Note: the PDK is modified. The flow below ran on IHP SG13G2 with a modified .lib file, in which the cells' delays, pin capacitances and power were randomly rescaled. The results are therefore not those of the original IHP SG13G2. The other PDK files (.lef, .gds, wire RC) are unchanged.

`src/rtl/pmem_arbiter_pkg.sv`:
```
// Shared types and default widths for the physical-memory arbiter.
// Cache line widths and the burst FSM state encoding live here.
package mem_arb_pkg;

    localparam int LINE_W_DEF = 256;
    localparam int BEAT_W_DEF = 64;
    localparam int ADDR_W_DEF = 32;

    typedef enum logic [1:0] {
        IDLE,
        RBURST,
        WBURST,
        RESP
    } arb_state_t;

    function automatic int beats_per_line(input int line_w, input int beat_w);
        return line_w / beat_w;
    endfunction

endpackage

```
`src/rtl/pmem_arbiter_if.sv`:
```
// Cache-side request bundle plus the physical-memory burst bus.
// slave is the arbiter's view; master is the requester/memory side.
interface pmem_arbiter_if #(
    parameter int NUM_PORTS = 2,
    parameter int LINE_W    = 256,
    parameter int BEAT_W    = 64,
    parameter int ADDR_W    = 32
);

    logic [NUM_PORTS-1:0]             req_read;
    logic [NUM_PORTS-1:0]             req_write;
    logic [NUM_PORTS-1:0][ADDR_W-1:0] req_addr;
    logic [NUM_PORTS-1:0][LINE_W-1:0] req_wdata;
    logic [LINE_W-1:0]                req_rdata;
    logic [NUM_PORTS-1:0]             req_resp;

    logic              pmem_read;
    logic              pmem_write;
    logic [ADDR_W-1:0] pmem_address;
    logic [BEAT_W-1:0] pmem_wdata;
    logic [BEAT_W-1:0] pmem_rdata;
    logic              pmem_resp;

    modport slave (
        input  req_read, req_write, req_addr, req_wdata,
        input  pmem_rdata, pmem_resp,
        output req_rdata, req_resp,
        output pmem_read, pmem_write, pmem_address, pmem_wdata
    );

    modport master (
        output req_read, req_write, req_addr, req_wdata,
        output pmem_rdata, pmem_resp,
        input  req_rdata, req_resp,
        input  pmem_read, pmem_write, pmem_address, pmem_wdata
    );

endinterface

```
`src/rtl/pmem_arbiter_rr_arbiter.sv`:
```
// Round-robin grant: first pending port after last_grant, wrapping.
// Purely combinational; the caller registers the chosen index.
module rr_arbiter
    import mem_arb_pkg::*;
#(
    parameter int NUM_PORTS = 2,
    parameter int IDX_W     = $clog2(NUM_PORTS)
) (
    input  logic [NUM_PORTS-1:0] i_pending,
    input  logic [IDX_W-1:0]     i_last_grant,
    output logic [NUM_PORTS-1:0] o_grant,
    output logic                 o_valid
);

    always_comb begin
        int w_j;
        w_j     = 0;
        o_grant = '0;
        o_valid = 1'b0;
        for (int k = 1; k <= NUM_PORTS; k++) begin
            w_j = int'(i_last_grant) + k;
            if (w_j >= NUM_PORTS) w_j = w_j - NUM_PORTS;
            if (!o_valid && i_pending[w_j]) begin
                o_grant[w_j] = 1'b1;
                o_valid      = 1'b1;
            end
        end
    end

endmodule

```
`src/rtl/pmem_arbiter.sv`:
```
// Multi-port cacheline arbiter in front of a beat-serial burst memory.
// One line transfer in flight at a time; grant rotates round-robin.
module pmem_arbiter
    import mem_arb_pkg::*;
#(
    parameter int NUM_PORTS = 2,
    parameter int LINE_W    = LINE_W_DEF,
    parameter int BEAT_W    = BEAT_W_DEF,
    parameter int ADDR_W    = ADDR_W_DEF
) (
    input  logic          clk,
    input  logic          rst,
    pmem_arbiter_if.slave bus
);

    localparam int BEATS   = beats_per_line(LINE_W, BEAT_W);
    localparam int BEAT_IW = $clog2(BEATS);
    localparam int IDX_W   = $clog2(NUM_PORTS);
    localparam int OFF_W   = $clog2(LINE_W / 8);

    localparam logic [ADDR_W-1:0]  ADDR_MASK = {ADDR_W{1'b1}} << OFF_W;
    localparam logic [BEAT_IW-1:0] LAST_BEAT = BEAT_IW'(BEATS - 1);
    localparam logic [NUM_PORTS-1:0] ONE_HOT0 = NUM_PORTS'(1);

    arb_state_t           r_state;
    logic [BEAT_IW-1:0]   r_beat;
    logic [IDX_W-1:0]     r_grant;
    logic [IDX_W-1:0]     r_last;
    logic [ADDR_W-1:0]    r_addr;
    logic [LINE_W-1:0]    r_wline;
    logic [LINE_W-1:0]    r_rline;
    logic [LINE_W-1:0]    r_rdata;
    logic [NUM_PORTS-1:0] r_resp;
    logic                 r_pmem_read;
    logic                 r_pmem_write;

    logic [NUM_PORTS-1:0] w_pending;
    logic [NUM_PORTS-1:0] w_gnt_oh;
    logic                 w_gnt_valid;
    logic [IDX_W-1:0]     w_gnt_idx;
    logic [LINE_W-1:0]    w_line_next;
    logic                 w_last;

    assign w_pending = bus.req_read | bus.req_write;
    assign w_last    = (r_beat == LAST_BEAT);

    rr_arbiter #(
        .NUM_PORTS (NUM_PORTS),
        .IDX_W     (IDX_W)
    ) u_rr (
        .i_pending    (w_pending),
        .i_last_grant (r_last),
        .o_grant      (w_gnt_oh),
        .o_valid      (w_gnt_valid)
    );

    always_comb begin
        w_gnt_idx = '0;
        for (int i = 0; i < NUM_PORTS; i++) begin
            if (w_gnt_oh[i]) w_gnt_idx = IDX_W'(i);
        end
    end

    // Incoming read beat merged into the line being assembled.
    always_comb begin
        w_line_next = r_rline;
        w_line_next[int'(r_beat)*BEAT_W +: BEAT_W] = bus.pmem_rdata;
    end

    always_ff @(posedge clk or posedge rst) begin
        if (rst) begin
            r_state      <= IDLE;
            r_beat       <= '0;
            r_grant      <= '0;
            r_last       <= IDX_W'(NUM_PORTS - 1);
            r_addr       <= '0;
            r_wline      <= '0;
            r_rline      <= '0;
            r_rdata      <= '0;
            r_resp       <= '0;
            r_pmem_read  <= 1'b0;
            r_pmem_write <= 1'b0;
        end else begin
            r_resp <= '0;
            unique case (r_state)
                IDLE: begin
                    if (w_gnt_valid) begin
                        r_grant <= w_gnt_idx;
                        r_addr  <= bus.req_addr[w_gnt_idx] & ADDR_MASK;
                        r_wline <= bus.req_wdata[w_gnt_idx];
                        r_beat  <= '0;
                        // Read+write together counts as a write.
                        if (bus.req_write[w_gnt_idx]) begin
                            r_state      <= WBURST;
                            r_pmem_write <= 1'b1;
                        end else begin
                            r_state     <= RBURST;
                            r_pmem_read <= 1'b1;
                        end
                    end
                end
                RBURST: begin
                    if (bus.pmem_resp) begin
                        r_rline <= w_line_next;
                        if (w_last) begin
                            r_rdata     <= w_line_next;
                            r_beat      <= '0;
                            r_pmem_read <= 1'b0;
                            r_resp      <= ONE_HOT0 << r_grant;
                            r_state     <= RESP;
                        end else begin
                            r_beat <= r_beat + 1'b1;
                        end
                    end
                end
                WBURST: begin
                    if (bus.pmem_resp) begin
                        if (w_last) begin
                            r_beat       <= '0;
                            r_pmem_write <= 1'b0;
                            r_resp       <= ONE_HOT0 << r_grant;
                            r_state      <= RESP;
                        end else begin
                            r_beat <= r_beat + 1'b1;
                        end
                    end
                end
                RESP: begin
                    r_last  <= r_grant;
                    r_state <= IDLE;
                end
                default: r_state <= IDLE;
            endcase
        end
    end

    assign bus.req_rdata    = r_rdata;
    assign bus.req_resp     = r_resp;
    assign bus.pmem_read    = r_pmem_read;
    assign bus.pmem_write   = r_pmem_write;
    assign bus.pmem_address = r_addr;
    assign bus.pmem_wdata   = (r_state == WBURST)
                            ? r_wline[int'(r_beat)*BEAT_W +: BEAT_W]
                            : '0;

endmodule

```
`src/flat_wrapper.sv`:
```
// flat-port wrapper written by rule: the top's interface ports become plain ports
module pmem_arbiter_flat import mem_arb_pkg::*;
#(
    parameter int NUM_PORTS = 2,
    parameter int LINE_W    = LINE_W_DEF,
    parameter int BEAT_W    = BEAT_W_DEF,
    parameter int ADDR_W    = ADDR_W_DEF
)
  (clk, rst, bus_req_read, bus_req_write, bus_req_addr, bus_req_wdata, bus_pmem_rdata, bus_pmem_resp, bus_req_rdata, bus_req_resp, bus_pmem_read, bus_pmem_write, bus_pmem_address, bus_pmem_wdata);
  pmem_arbiter_if #(.NUM_PORTS(NUM_PORTS), .LINE_W(LINE_W), .BEAT_W(BEAT_W), .ADDR_W(ADDR_W)) bus_i ();
  input  logic clk;
  input  logic rst;
  input wire logic [$bits(bus_i.req_read)-1:0] bus_req_read;
  input wire logic [$bits(bus_i.req_write)-1:0] bus_req_write;
  input wire logic [$bits(bus_i.req_addr)-1:0] bus_req_addr;
  input wire logic [$bits(bus_i.req_wdata)-1:0] bus_req_wdata;
  input wire logic [$bits(bus_i.pmem_rdata)-1:0] bus_pmem_rdata;
  input wire logic [$bits(bus_i.pmem_resp)-1:0] bus_pmem_resp;
  output wire logic [$bits(bus_i.req_rdata)-1:0] bus_req_rdata;
  output wire logic [$bits(bus_i.req_resp)-1:0] bus_req_resp;
  output wire logic [$bits(bus_i.pmem_read)-1:0] bus_pmem_read;
  output wire logic [$bits(bus_i.pmem_write)-1:0] bus_pmem_write;
  output wire logic [$bits(bus_i.pmem_address)-1:0] bus_pmem_address;
  output wire logic [$bits(bus_i.pmem_wdata)-1:0] bus_pmem_wdata;
  assign bus_i.req_read = bus_req_read;
  assign bus_i.req_write = bus_req_write;
  assign bus_i.req_addr = bus_req_addr;
  assign bus_i.req_wdata = bus_req_wdata;
  assign bus_i.pmem_rdata = bus_pmem_rdata;
  assign bus_i.pmem_resp = bus_pmem_resp;
  assign bus_req_rdata = bus_i.req_rdata;
  assign bus_req_resp = bus_i.req_resp;
  assign bus_pmem_read = bus_i.pmem_read;
  assign bus_pmem_write = bus_i.pmem_write;
  assign bus_pmem_address = bus_i.pmem_address;
  assign bus_pmem_wdata = bus_i.pmem_wdata;
  pmem_arbiter #(.NUM_PORTS(NUM_PORTS), .LINE_W(LINE_W), .BEAT_W(BEAT_W), .ADDR_W(ADDR_W)) u_core (.clk(clk), .rst(rst), .bus(bus_i));
endmodule
```
`config.mk`:
```
export PLATFORM = ihp-sg13g2
export DESIGN_NAME = pmem_arbiter_flat
export DESIGN_NICKNAME = d
export VERILOG_FILES = /design/src/rtl/pmem_arbiter_pkg.sv /design/src/rtl/pmem_arbiter_if.sv /design/src/rtl/pmem_arbiter_rr_arbiter.sv /design/src/rtl/pmem_arbiter.sv /design/src/flat_wrapper.sv
export SDC_FILE = /design/constraint.sdc
export NUM_CORES = 2
export LEC_CHECK = 0
export BUFFER_PORTS_ARGS = -buffer_cell sg13g2_buf_2
export CAP_MARGIN = 10
export CORE_AREA = 20 20 484 487
export DETAILED_ROUTE_END_ITERATION = 8
export DIE_AREA = 0 0 504 507
export LIB_FILES = /design/modified/sg13g2_stdcell_typ_1p20V_25C.lib
export PLACE_DENSITY_LB_ADDON = 0.3
export SLEW_MARGIN = 20
export SYNTH_ARGS = -nofsm -noshare
export SYNTH_HDL_FRONTEND = slang
export SYNTH_HIERARCHICAL = 1
export SYNTH_SLANG_ARGS = --single-unit
```
`constraint.sdc`:
```
create_clock -name clk -period 27.8 [get_ports clk]
set_clock_uncertainty 0.2 [all_clocks]
set_input_delay 4.17 -clock clk [delete_from_list [all_inputs] [get_ports clk]]
set_output_delay 4.17 -clock clk [all_outputs]
set_load 0.02 [all_outputs]
```
`ihp-sg13g2_excerpts/config.mk`:
```
# Some lines of ihp-sg13g2/config.mk
# The design's config.mk overrides what is set with ?=.
export DONT_USE_CELLS += \
sg13g2_lgcp_1 \
sg13g2_sighold \
sg13g2_slgcp_1 \
sg13g2_dfrbp_2
export IO_PLACER_V ?= Metal2
export IO_PLACER_H ?= Metal3
export MIN_ROUTING_LAYER    ?= Metal2
export MAX_ROUTING_LAYER    ?= Metal5
```
`ihp-sg13g2_excerpts/tech.lef`:
```
# Some lines of ihp-sg13g2/lef/sg13g2_tech.lef
LAYER Metal1
  TYPE ROUTING ;
  DIRECTION HORIZONTAL ;
  PITCH 0.42 ;
  WIDTH 0.16 ;
END Metal1
LAYER Metal2
  TYPE ROUTING ;
  DIRECTION VERTICAL ;
  PITCH 0.48 ;
  WIDTH 0.20 ;
END Metal2
LAYER Metal3
  TYPE ROUTING ;
  DIRECTION HORIZONTAL ;
  PITCH 0.42 ;
  WIDTH 0.20 ;
END Metal3
LAYER Metal4
  TYPE ROUTING ;
  DIRECTION VERTICAL ;
  PITCH 0.48 ;
  WIDTH 0.20 ;
END Metal4
LAYER Metal5
  TYPE ROUTING ;
  DIRECTION HORIZONTAL ;
  PITCH 0.42 ;
  WIDTH 0.20 ;
END Metal5
# Some lines of ihp-sg13g2/lef/sg13g2_stdcell.lef
SITE CoreSite
  CLASS CORE ;
  SIZE 0.48 BY 3.78 ;
END CoreSite
```
`ihp-sg13g2_excerpts/setRC.tcl`:
```
# Some lines of ihp-sg13g2/setRC.tcl
# Resistance in kohm and capacitance in pF, per um of wire. Final timing uses extracted values instead.
set_layer_rc -layer Metal2 -resistance 2.53519E-03 -capacitance 1.69121E-04
set_layer_rc -layer Metal3 -resistance 1.54329E-03 -capacitance 1.82832E-04
set_layer_rc -layer Metal4 -resistance 6.31424E-04 -capacitance 1.66454E-04
set_layer_rc -layer Metal5 -resistance 6.84051E-04 -capacitance 8.57431E-05
set_wire_rc -signal -resistance 2.07259E-03 -capacitance 1.73072E-04
set_wire_rc -clock -resistance 2.48603E-03 -capacitance 1.44812E-04
```
`ihp-sg13g2_excerpts/modified/cells.lib`:
```
/* Modified .lib (not the original IHP SG13G2 values) */
/* An excerpt, not the whole library; the values are the modified ones that the flow read. Cells:
   for some kinds of gate, the type with the most total area after synthesis. Some cells of the
   worst setup path after synthesis are included. Some of that path's arcs have their delay table,
   with only the index points near the path's slews and loads. The other tables are samples, cut to
   their first index points. Other cells, attributes and tables are omitted. */
/* /design/modified/sg13g2_stdcell_typ_1p20V_25C.lib (modified) */
library (sg13g2_stdcell_typ_1p20V_25C) {
  delay_model : table_lookup;
  capacitive_load_unit (1,pf);
  leakage_power_unit : "1pW";
  time_unit : "1ns";
  voltage_unit : "1V";
  nom_voltage : 1.2;
  power_lut_template (POWER_7x7ds1) {
    variable_1 : input_transition_time;
    variable_2 : total_output_net_capacitance;
  }
  lu_table_template (TIMING_DELAY_7x7ds1) {
    variable_1 : input_net_transition;
    variable_2 : total_output_net_capacitance;
  }
  power_lut_template (passive_POWER_7x1ds1) {
    variable_1 : input_transition_time;
  }
  cell (sg13g2_a21oi_1) {
    area : 9.072;
    pin (Y) {
      direction : "output";
      function : "!((A1*A2)+B1)";
      max_capacitance : 0.3;
      timing () {
        related_pin : "A2";
        timing_sense : negative_unate;
        timing_type : combinational;
        cell_rise (TIMING_DELAY_7x7ds1) {
          index_1 ("0.0186, 0.0966, 0.174");
          index_2 ("0.001, 0.0234");
          values ( \
            "0.055495, 0.188316", \
            "0.0839557, 0.221833", \
            "0.101137, 0.249951" \
          );
        }
      }
    }
    pin (A1) {
      direction : "input";
      capacitance : 0.00331531;
    }
    pin (A2) {
      direction : "input";
      capacitance : 0.00335444;
    }
    pin (B1) {
      direction : "input";
      capacitance : 0.00316612;
    }
  }
  cell (sg13g2_a22oi_1) {
    area : 10.8486;
    cell_leakage_power : 355.494;
    pin (Y) {
      direction : "output";
      function : "!((A1*A2)+(B1*B2))";
      max_capacitance : 0.3;
    }
    pin (A1) {
      direction : "input";
      capacitance : 0.00341397;
    }
    pin (A2) {
      direction : "input";
      capacitance : 0.00340526;
    }
    pin (B1) {
      direction : "input";
      capacitance : 0.00334166;
    }
    pin (B2) {
      direction : "input";
      capacitance : 0.00331693;
    }
  }
  cell (sg13g2_and2_1) {
    area : 9.072;
    cell_leakage_power : 345.401;
    pin (X) {
      direction : "output";
      function : "(A*B)";
      max_capacitance : 0.3;
      timing () {
        related_pin : "A";
        timing_sense : positive_unate;
        timing_type : combinational;
        cell_rise (TIMING_DELAY_7x7ds1) {
          index_1 ("0.0186, 0.0966, 0.174");
          index_2 ("0.001, 0.0234, 0.039");
          values ( \
            "0.0556899, 0.113469, 0.150179", \
            "0.0827292, 0.141326, 0.177972", \
            "0.100473, 0.159764, 0.1966" \
          );
        }
      }
    }
    pin (A) {
      direction : "input";
      capacitance : 0.00302565;
    }
    pin (B) {
      direction : "input";
      capacitance : 0.00301798;
    }
  }
  cell (sg13g2_buf_2) {
    area : 9.072;
    pin (X) {
      direction : "output";
      function : "A";
      max_capacitance : 0.6;
      timing () {
        related_pin : "A";
        timing_sense : positive_unate;
        timing_type : combinational;
        cell_rise (TIMING_DELAY_7x7ds1) {
          index_1 ("0.0186, 0.0966");
          index_2 ("0.001, 0.0468, 0.078");
          values ( \
            "0.0639179, 0.14387, 0.193762", \
            "0.1066, 0.187784, 0.237622" \
          );
        }
      }
    }
    pin (A) {
      direction : "input";
      capacitance : 0.00309073;
    }
  }
  cell (sg13g2_buf_4) {
    area : 14.5152;
    cell_leakage_power : 499.284;
    pin (X) {
      direction : "output";
      function : "A";
      max_capacitance : 1.2;
      internal_power () {
        related_pin : "A";
        rise_power (POWER_7x7ds1) {
          index_1 ("0.0186, 0.0966");
          index_2 ("0.001, 0.0936, 0.156");
          values ( \
            "0.0211674, 0.0232572, 0.0234236", \
            "0.0208573, 0.0223147, 0.0226749" \
          );
        }
      }
    }
    pin (A) {
      direction : "input";
      capacitance : 0.00436854;
    }
  }
  cell (sg13g2_dfrbpq_1) {
    area : 48.9888;
    cell_leakage_power : 1301.82;
    pin (Q) {
      direction : "output";
      function : "IQ";
      max_capacitance : 0.3;
      timing () {
        related_pin : "CLK";
        timing_sense : non_unate;
        timing_type : rising_edge;
        cell_rise (TIMING_DELAY_7x7ds1) {
          index_1 ("0.0186, 0.0966");
          index_2 ("0.001, 0.0234, 0.039");
          values ( \
            "0.121923, 0.172814, 0.2066", \
            "0.151229, 0.202568, 0.236445" \
          );
        }
      }
    }
    pin (CLK) {
      direction : "input";
      capacitance : 0.00351749;
      internal_power () {
        rise_power (passive_POWER_7x1ds1) {
          index_1 ("0.0186, 0.0966, 0.174");
          values ( \
            "0.0113782, 0.0109803, 0.0110075" \
          );
        }
      }
    }
    pin (D) {
      direction : "input";
      capacitance : 0.00180292;
    }
    pin (RESET_B) {
      direction : "input";
      capacitance : 0.00646006;
    }
    ff (IQ,IQN) {
      clear : "RESET_B'";
      clocked_on : "CLK";
      next_state : "D";
    }
  }
  cell (sg13g2_inv_1) {
    area : 5.4432;
    cell_leakage_power : 141.757;
    pin (Y) {
      direction : "output";
      function : "!(A)";
      max_capacitance : 0.3;
      timing () {
        related_pin : "A";
        timing_sense : negative_unate;
        timing_type : combinational;
        cell_rise (TIMING_DELAY_7x7ds1) {
          index_1 ("0.0186, 0.0966");
          index_2 ("0.001, 0.0234");
          values ( \
            "0.0240607, 0.0993294", \
            "0.0466051, 0.149033" \
          );
        }
      }
    }
    pin (A) {
      direction : "input";
      capacitance : 0.00344094;
    }
  }
  cell (sg13g2_mux2_1) {
    area : 18.144;
    cell_leakage_power : 465.581;
    pin (X) {
      direction : "output";
      function : "(!S*A0)+(S*A1)";
      max_capacitance : 0.3;
      timing () {
        related_pin : "A1";
        timing_sense : positive_unate;
        timing_type : combinational;
        cell_fall (TIMING_DELAY_7x7ds1) {
          index_1 ("0.0186, 0.0966");
          index_2 ("0.001, 0.0234");
          values ( \
            "0.0989334, 0.175203", \
            "0.131249, 0.208526" \
          );
        }
      }
      internal_power () {
        related_pin : "S";
        rise_power (POWER_7x7ds1) {
          index_1 ("0.0186, 0.0966, 0.174");
          index_2 ("0.001, 0.0234, 0.039");
          values ( \
            "0.0103475, 0.0107814, 0.0108128", \
            "0.0102434, 0.0106553, 0.0107218", \
            "0.0102078, 0.010539, 0.0106092" \
          );
        }
      }
    }
    pin (A0) {
      direction : "input";
      capacitance : 0.00367033;
    }
    pin (A1) {
      direction : "input";
      capacitance : 0.00380769;
    }
    pin (S) {
      direction : "input";
      capacitance : 0.00666641;
    }
  }
  cell (sg13g2_nand2b_1) {
    area : 9.072;
    cell_leakage_power : 326.69;
    pin (Y) {
      direction : "output";
      function : "!(!A_N*B)";
      max_capacitance : 0.3;
      timing () {
        related_pin : "A_N";
        timing_sense : positive_unate;
        timing_type : combinational;
        cell_rise (TIMING_DELAY_7x7ds1) {
          index_1 ("0.0186, 0.0966, 0.174");
          index_2 ("0.001, 0.0234, 0.039");
          values ( \
            "0.0442764, 0.0999286, 0.136921", \
            "0.0726249, 0.128762, 0.165914", \
            "0.0905037, 0.147155, 0.184248" \
          );
        }
      }
    }
    pin (A_N) {
      direction : "input";
      capacitance : 0.00253366;
    }
    pin (B) {
      direction : "input";
      capacitance : 0.00341867;
    }
  }
  cell (sg13g2_nor3_1) {
    area : 9.072;
    cell_leakage_power : 219.644;
    pin (Y) {
      direction : "output";
      function : "!(A+B+C)";
      max_capacitance : 0.3;
      timing () {
        related_pin : "A";
        timing_sense : negative_unate;
        timing_type : combinational;
        cell_rise (TIMING_DELAY_7x7ds1) {
          index_1 ("0.0186, 0.0966, 0.174");
          index_2 ("0.001, 0.0234, 0.039");
          values ( \
            "0.101332, 0.363795, 0.544027", \
            "0.135089, 0.399939, 0.580737", \
            "0.15559, 0.428582, 0.609662" \
          );
        }
      }
    }
    pin (A) {
      direction : "input";
      capacitance : 0.00298087;
    }
    pin (B) {
      direction : "input";
      capacitance : 0.00299204;
    }
    pin (C) {
      direction : "input";
      capacitance : 0.00286977;
    }
  }
  cell (sg13g2_o21ai_1) {
    area : 9.072;
    cell_leakage_power : 234.284;
    pin (Y) {
      direction : "output";
      function : "!((A1+A2)*B1)";
      max_capacitance : 0.3;
      timing () {
        related_pin : "A1";
        timing_sense : negative_unate;
        timing_type : combinational;
        cell_rise (TIMING_DELAY_7x7ds1) {
          index_1 ("0.0186, 0.0966");
          index_2 ("0.001, 0.0234");
          values ( \
            "0.0481259, 0.161011", \
            "0.0686508, 0.184343" \
          );
        }
      }
    }
    pin (A1) {
      direction : "input";
      capacitance : 0.00404586;
    }
    pin (A2) {
      direction : "input";
      capacitance : 0.00400872;
    }
    pin (B1) {
      direction : "input";
      capacitance : 0.00385156;
    }
  }
  cell (sg13g2_or2_1) {
    area : 9.072;
    cell_leakage_power : 315.961;
    pin (X) {
      direction : "output";
      function : "(A+B)";
      max_capacitance : 0.3;
      timing () {
        related_pin : "A";
        timing_sense : positive_unate;
        timing_type : combinational;
        cell_fall (TIMING_DELAY_7x7ds1) {
          index_1 ("0.0186, 0.0966, 0.174");
          index_2 ("0.001, 0.0234");
          values ( \
            "0.100147, 0.169966", \
            "0.131855, 0.202563", \
            "0.154003, 0.226528" \
          );
        }
      }
    }
    pin (A) {
      direction : "input";
      capacitance : 0.00281437;
    }
    pin (B) {
      direction : "input";
      capacitance : 0.00261872;
    }
  }
  cell (sg13g2_tielo) {
    area : 7.2576;
    cell_leakage_power : 140.571;
    pin (L_LO) {
      direction : "output";
      function : "0";
    }
  }
}
```
Results with the modified .lib:
### Use of the excerpt's cells after synthesis

Instances and area:

| library cell | count | total area (µm²) |
|---|---|---|
| dfrbpq_1 | 741 | 36300.7 |
| mux2_1 | 1080 | 19595.5 |
| buf_4 | 59 | 856.4 |
| and2_1 | 68 | 616.9 |
| buf_2 | 44 | 399.2 |
| inv_1 | 9 | 49.0 |
| nor3_1 | 5 | 45.4 |
| o21ai_1 | 4 | 36.3 |
| or2_1 | 4 | 36.3 |
| a22oi_1 | 3 | 32.5 |
| a21oi_1 | 3 | 27.2 |
| nand2b_1 | 3 | 27.2 |
| tielo | 1 | 7.3 |
| types not in the excerpt (15) | 203 | 3871.9 |
| all cells | 2227 | 61901.8 |

### Worst setup path after synthesis, arc by arc

Ideal clock, no wire load.

| start of the path | value |
|---|---|
| path type | input-to-reg |
| input arrival | 4.1700 ns |

Arc by arc:

| library cell | arc | edges | slew at the input (ns) | fanout | output load (pF) | arc delay (ns) |
|---|---|---|---|---|---|---|
| or2_1 | A -> X | fall -> fall | 0.0000 | 3 | 0.0089 | 0.1171 |
| a21oi_1 | A2 -> Y | fall -> rise | 0.0482 | 1 | 0.0031 | 0.0792 |
| buf_2 | A -> X | rise -> rise | 0.0561 | 3 | 0.0094 | 0.0993 |
| buf_2 | A -> X | rise -> rise | 0.0374 | 8 | 0.0275 | 0.1207 |
| buf_4 | A -> X | rise -> rise | 0.0764 | 10 | 0.0458 | 0.1581 |
| buf_2 | A -> X | rise -> rise | 0.0720 | 10 | 0.0673 | 0.2066 |
| mux2_1 | S -> X | rise -> fall | 0.1660 | 1 | 0.0038 | 0.2031 |
| mux2_1 | A1 -> X | fall -> fall | 0.0376 | 1 | 0.0018 | 0.1096 |

| at the end point | value |
|---|---|
| data arrival time | 5.2637 ns |
| required time | 27.5044 ns |
| setup slack | 22.2407 ns |

Results with the modified .lib:
==> impl_metrics.json <==
{
  "clk_pin_slew_ns": 0.03,
  "utilization_pct": 35.5,
  "antenna_left": 0,
  "rr_endpoint": "u_core/bus.req_rdata[192]",
  "min_period_ns": 7.20,
  "holdPathStages": 2,
  "max_freq_mhz": 139,
  "place.gp.congestion": 0.667,
  "rows": 122,
  "crit_type": "register to primary output",
  "clockBufferDepth": 3,
  "rsz0062_at_grt": "false",
  "area_delta_synth_final_pct": 22.6,
  "final.setup.tns_ns": 0,
  "grt_use_total_pct": 8.28,
  "drive_gt1_share_pct": 32.3,
  "p_leak_nw": 21900,
  "setup_violations": 0,
  "crit_path_start_kind": "register",
  "htreeDepth": 4,
  "holdPathEnd": "u_core/r_last",
  "antenna_found_initial": 18,
  "yosys_warnings": 5,
  "grt_pass1_vias": 24600,
  "dr.pass1.iters": 5,
  "drcViolationCount": 0,
  "wl_um": 168000,
  "outcome": "finished with violations",
  "reg2regPathDepth": 9,
  "synth_area_per_cell_um2": 27.8,
  "die_h_um": 507,
  "tightest_slew_ns": 1.03,
  "power_density_nw_per_um2": 62.2,
  "synth_cells": 2225,
  "slew_violations": 0,
  "grt_pass1_wl_um": 230000,
  "violations": "max-fanout violations",
  "routedWlPerCell_um": 49.1,
  "overflow": 0,
  "vias_per_cell": 6.31,
  "cp.arrival_ns": 2.83,
  "critPathMaxFanout": 8,
  "cts_tree": "built",
  "nNetsFinal": 4070,
  "dp_hpwl_um": 141000,
  "drt_iter0_drc": 786,
  "r2r-start": "u_core/r_beat[1]",
  "vias": 21700,
  "clock_latency_ns": 0.45,
  "die_area_um2": 256000,
  "io_buffers": 987,
  "endpoint_kind": "primary output",
  "hp-start": "u_core/r_last",
  "hp-class": "register to register",
  "core_um2": 214000,
  "timing.final.crit_share_pct": 25.9,
  "numClockSinks": 741,
  "fp.dieW_um": 504,
  "finalHoldViolCount": 0,
  "peakVddDrop_mv": 0.593,
  "cts_made_buffers": 110,
  "ctsResizeCount": 0,
  "synth_area_um2": 61900,
  "worstSetupStartpoint": "u_core/r_beat[1]",
  "fill_cells": 13000,
  "grt_max_degree": 17,
  "num_tap_cells": 0,
  "maxCapViolations": 0,
  "worstPathRequired_ns": 23.43,
  "ff2ff_setup_slack_ns": 23.83,
  "drv_fanout": 1,
  "slew_headroom_pct": 58.8,
  "start_util_pct": 28.9,
  "ios": 1003,
  "clockRootBuffer": "buf_16"
}
placed cells by master (no fill, tap or decap), types with 3 or more instances in the layout:
| cell | instances |
|---|---|
| nor3_1 | 4 |
| a22oi_1 | 3 |
| buf_2 | 987 |
| nor2b_1 | 4 |
| buf_1 | 317 |
| a21oi_1 | 3 |
| tielo | 5 |
| inv_1 | 9 |
| mux4_1 | 64 |
| dfrbpq_1 | 741 |
| antennanp | 6 |
| buf_16 | 113 |
| or2_1 | 4 |
| mux2_1 | 1080 |
| o21ai_1 | 4 |
| and2_1 | 67 |
repair_timing:
action	CTS	global route
setup buffers	0	0
hold buffers	1	0
hold endpoints to repair	1	0
metal layers:
| metal | routed length, µm | up-vias | track usage, % |
|---|---|---|---|
| Metal5 | 122 | - | 0 |
| Metal4 | 1630 | 18 | 0.163 |
| Metal3 | 80600 | 165 | 14.5 |
| Metal1 | - | 11100 | - |
| Metal2 | 86000 | 10400 | 18.9 |
final cells by class:
cell class,count,area (µm²),share of cell area (%)
Antenna cell,6,32.7,0.0430
Timing Repair Buffer,1305,11300,14.9
Tie cell,5,36.3,0.0478
Multi-Input combinational cell,1251,23000,30.4
Sequential cell,741,36300,47.8
Inverter,9,49.0,0.0646
Clock buffer,114,5150,6.79
where the power goes:
part	switching (mW)	internal [mW]	total, mW
clock	0.368	0.699	1.09
combinational	0.531	0.783	1.31
sequential	0.190	2.13	2.32
worst max path at each step:
stage	to	slack [ns]	cells past startpoint
floorplan	u_core/bus.pmem_address[10]	5.48	1
global placement	u_core/r_rline[72]	19.50	8
detailed placement	u_core/r_wline[15]	20.04	11
CTS	bus_pmem_wdata[63]	20.43	6
global route	bus_pmem_wdata[30]	20.30	6
finish	bus_pmem_wdata[63]	20.60	6
worst max-delay path, stage by stage, from the launching register on:
cell and delay (ns):
dfrbpq_1 0.31, buf_1 0.43, buf_1 0.58, buf_1 0.50, mux4_1 0.35, and2_1 0.07, buf_2 0.13
metrics by stage:
| stage | power, mW | worst slack (ns) | std cells | hold WS [ns] | cell area [µm²] |
|---|---|---|---|---|---|
| after floorplan | 3.40 | 5.48 | 2229 | 0.00679 | 61900 |
| after global placement | 3.65 | 19.50 | 3310 | 0.0213 | 70700 |
| after detailed placement | 3.66 | 20.04 | 3310 | 0.0263 | 70700 |
| after CTS | 4.73 | 20.43 | 3425 | 0.00148 | 75900 |
| after global routing | 4.87 | 20.30 | 3430 | 0.0282 | 75900 |
| final | 4.72 | 20.60 | 3431 | 0.0386 | 75900 |
registers in the layout (all words and copies together) (netlist names), 2 cells and up:
register                 count
u_core/r_rline             192
u_core/r_beat                2
u_core/r_wline             256
u_core/bus.pmem_address     27
u_core/bus.req_rdata       256
u_core/bus.req_resp          2
u_core/r_state               2
Note: power is estimated with default switching activity, not from simulation.
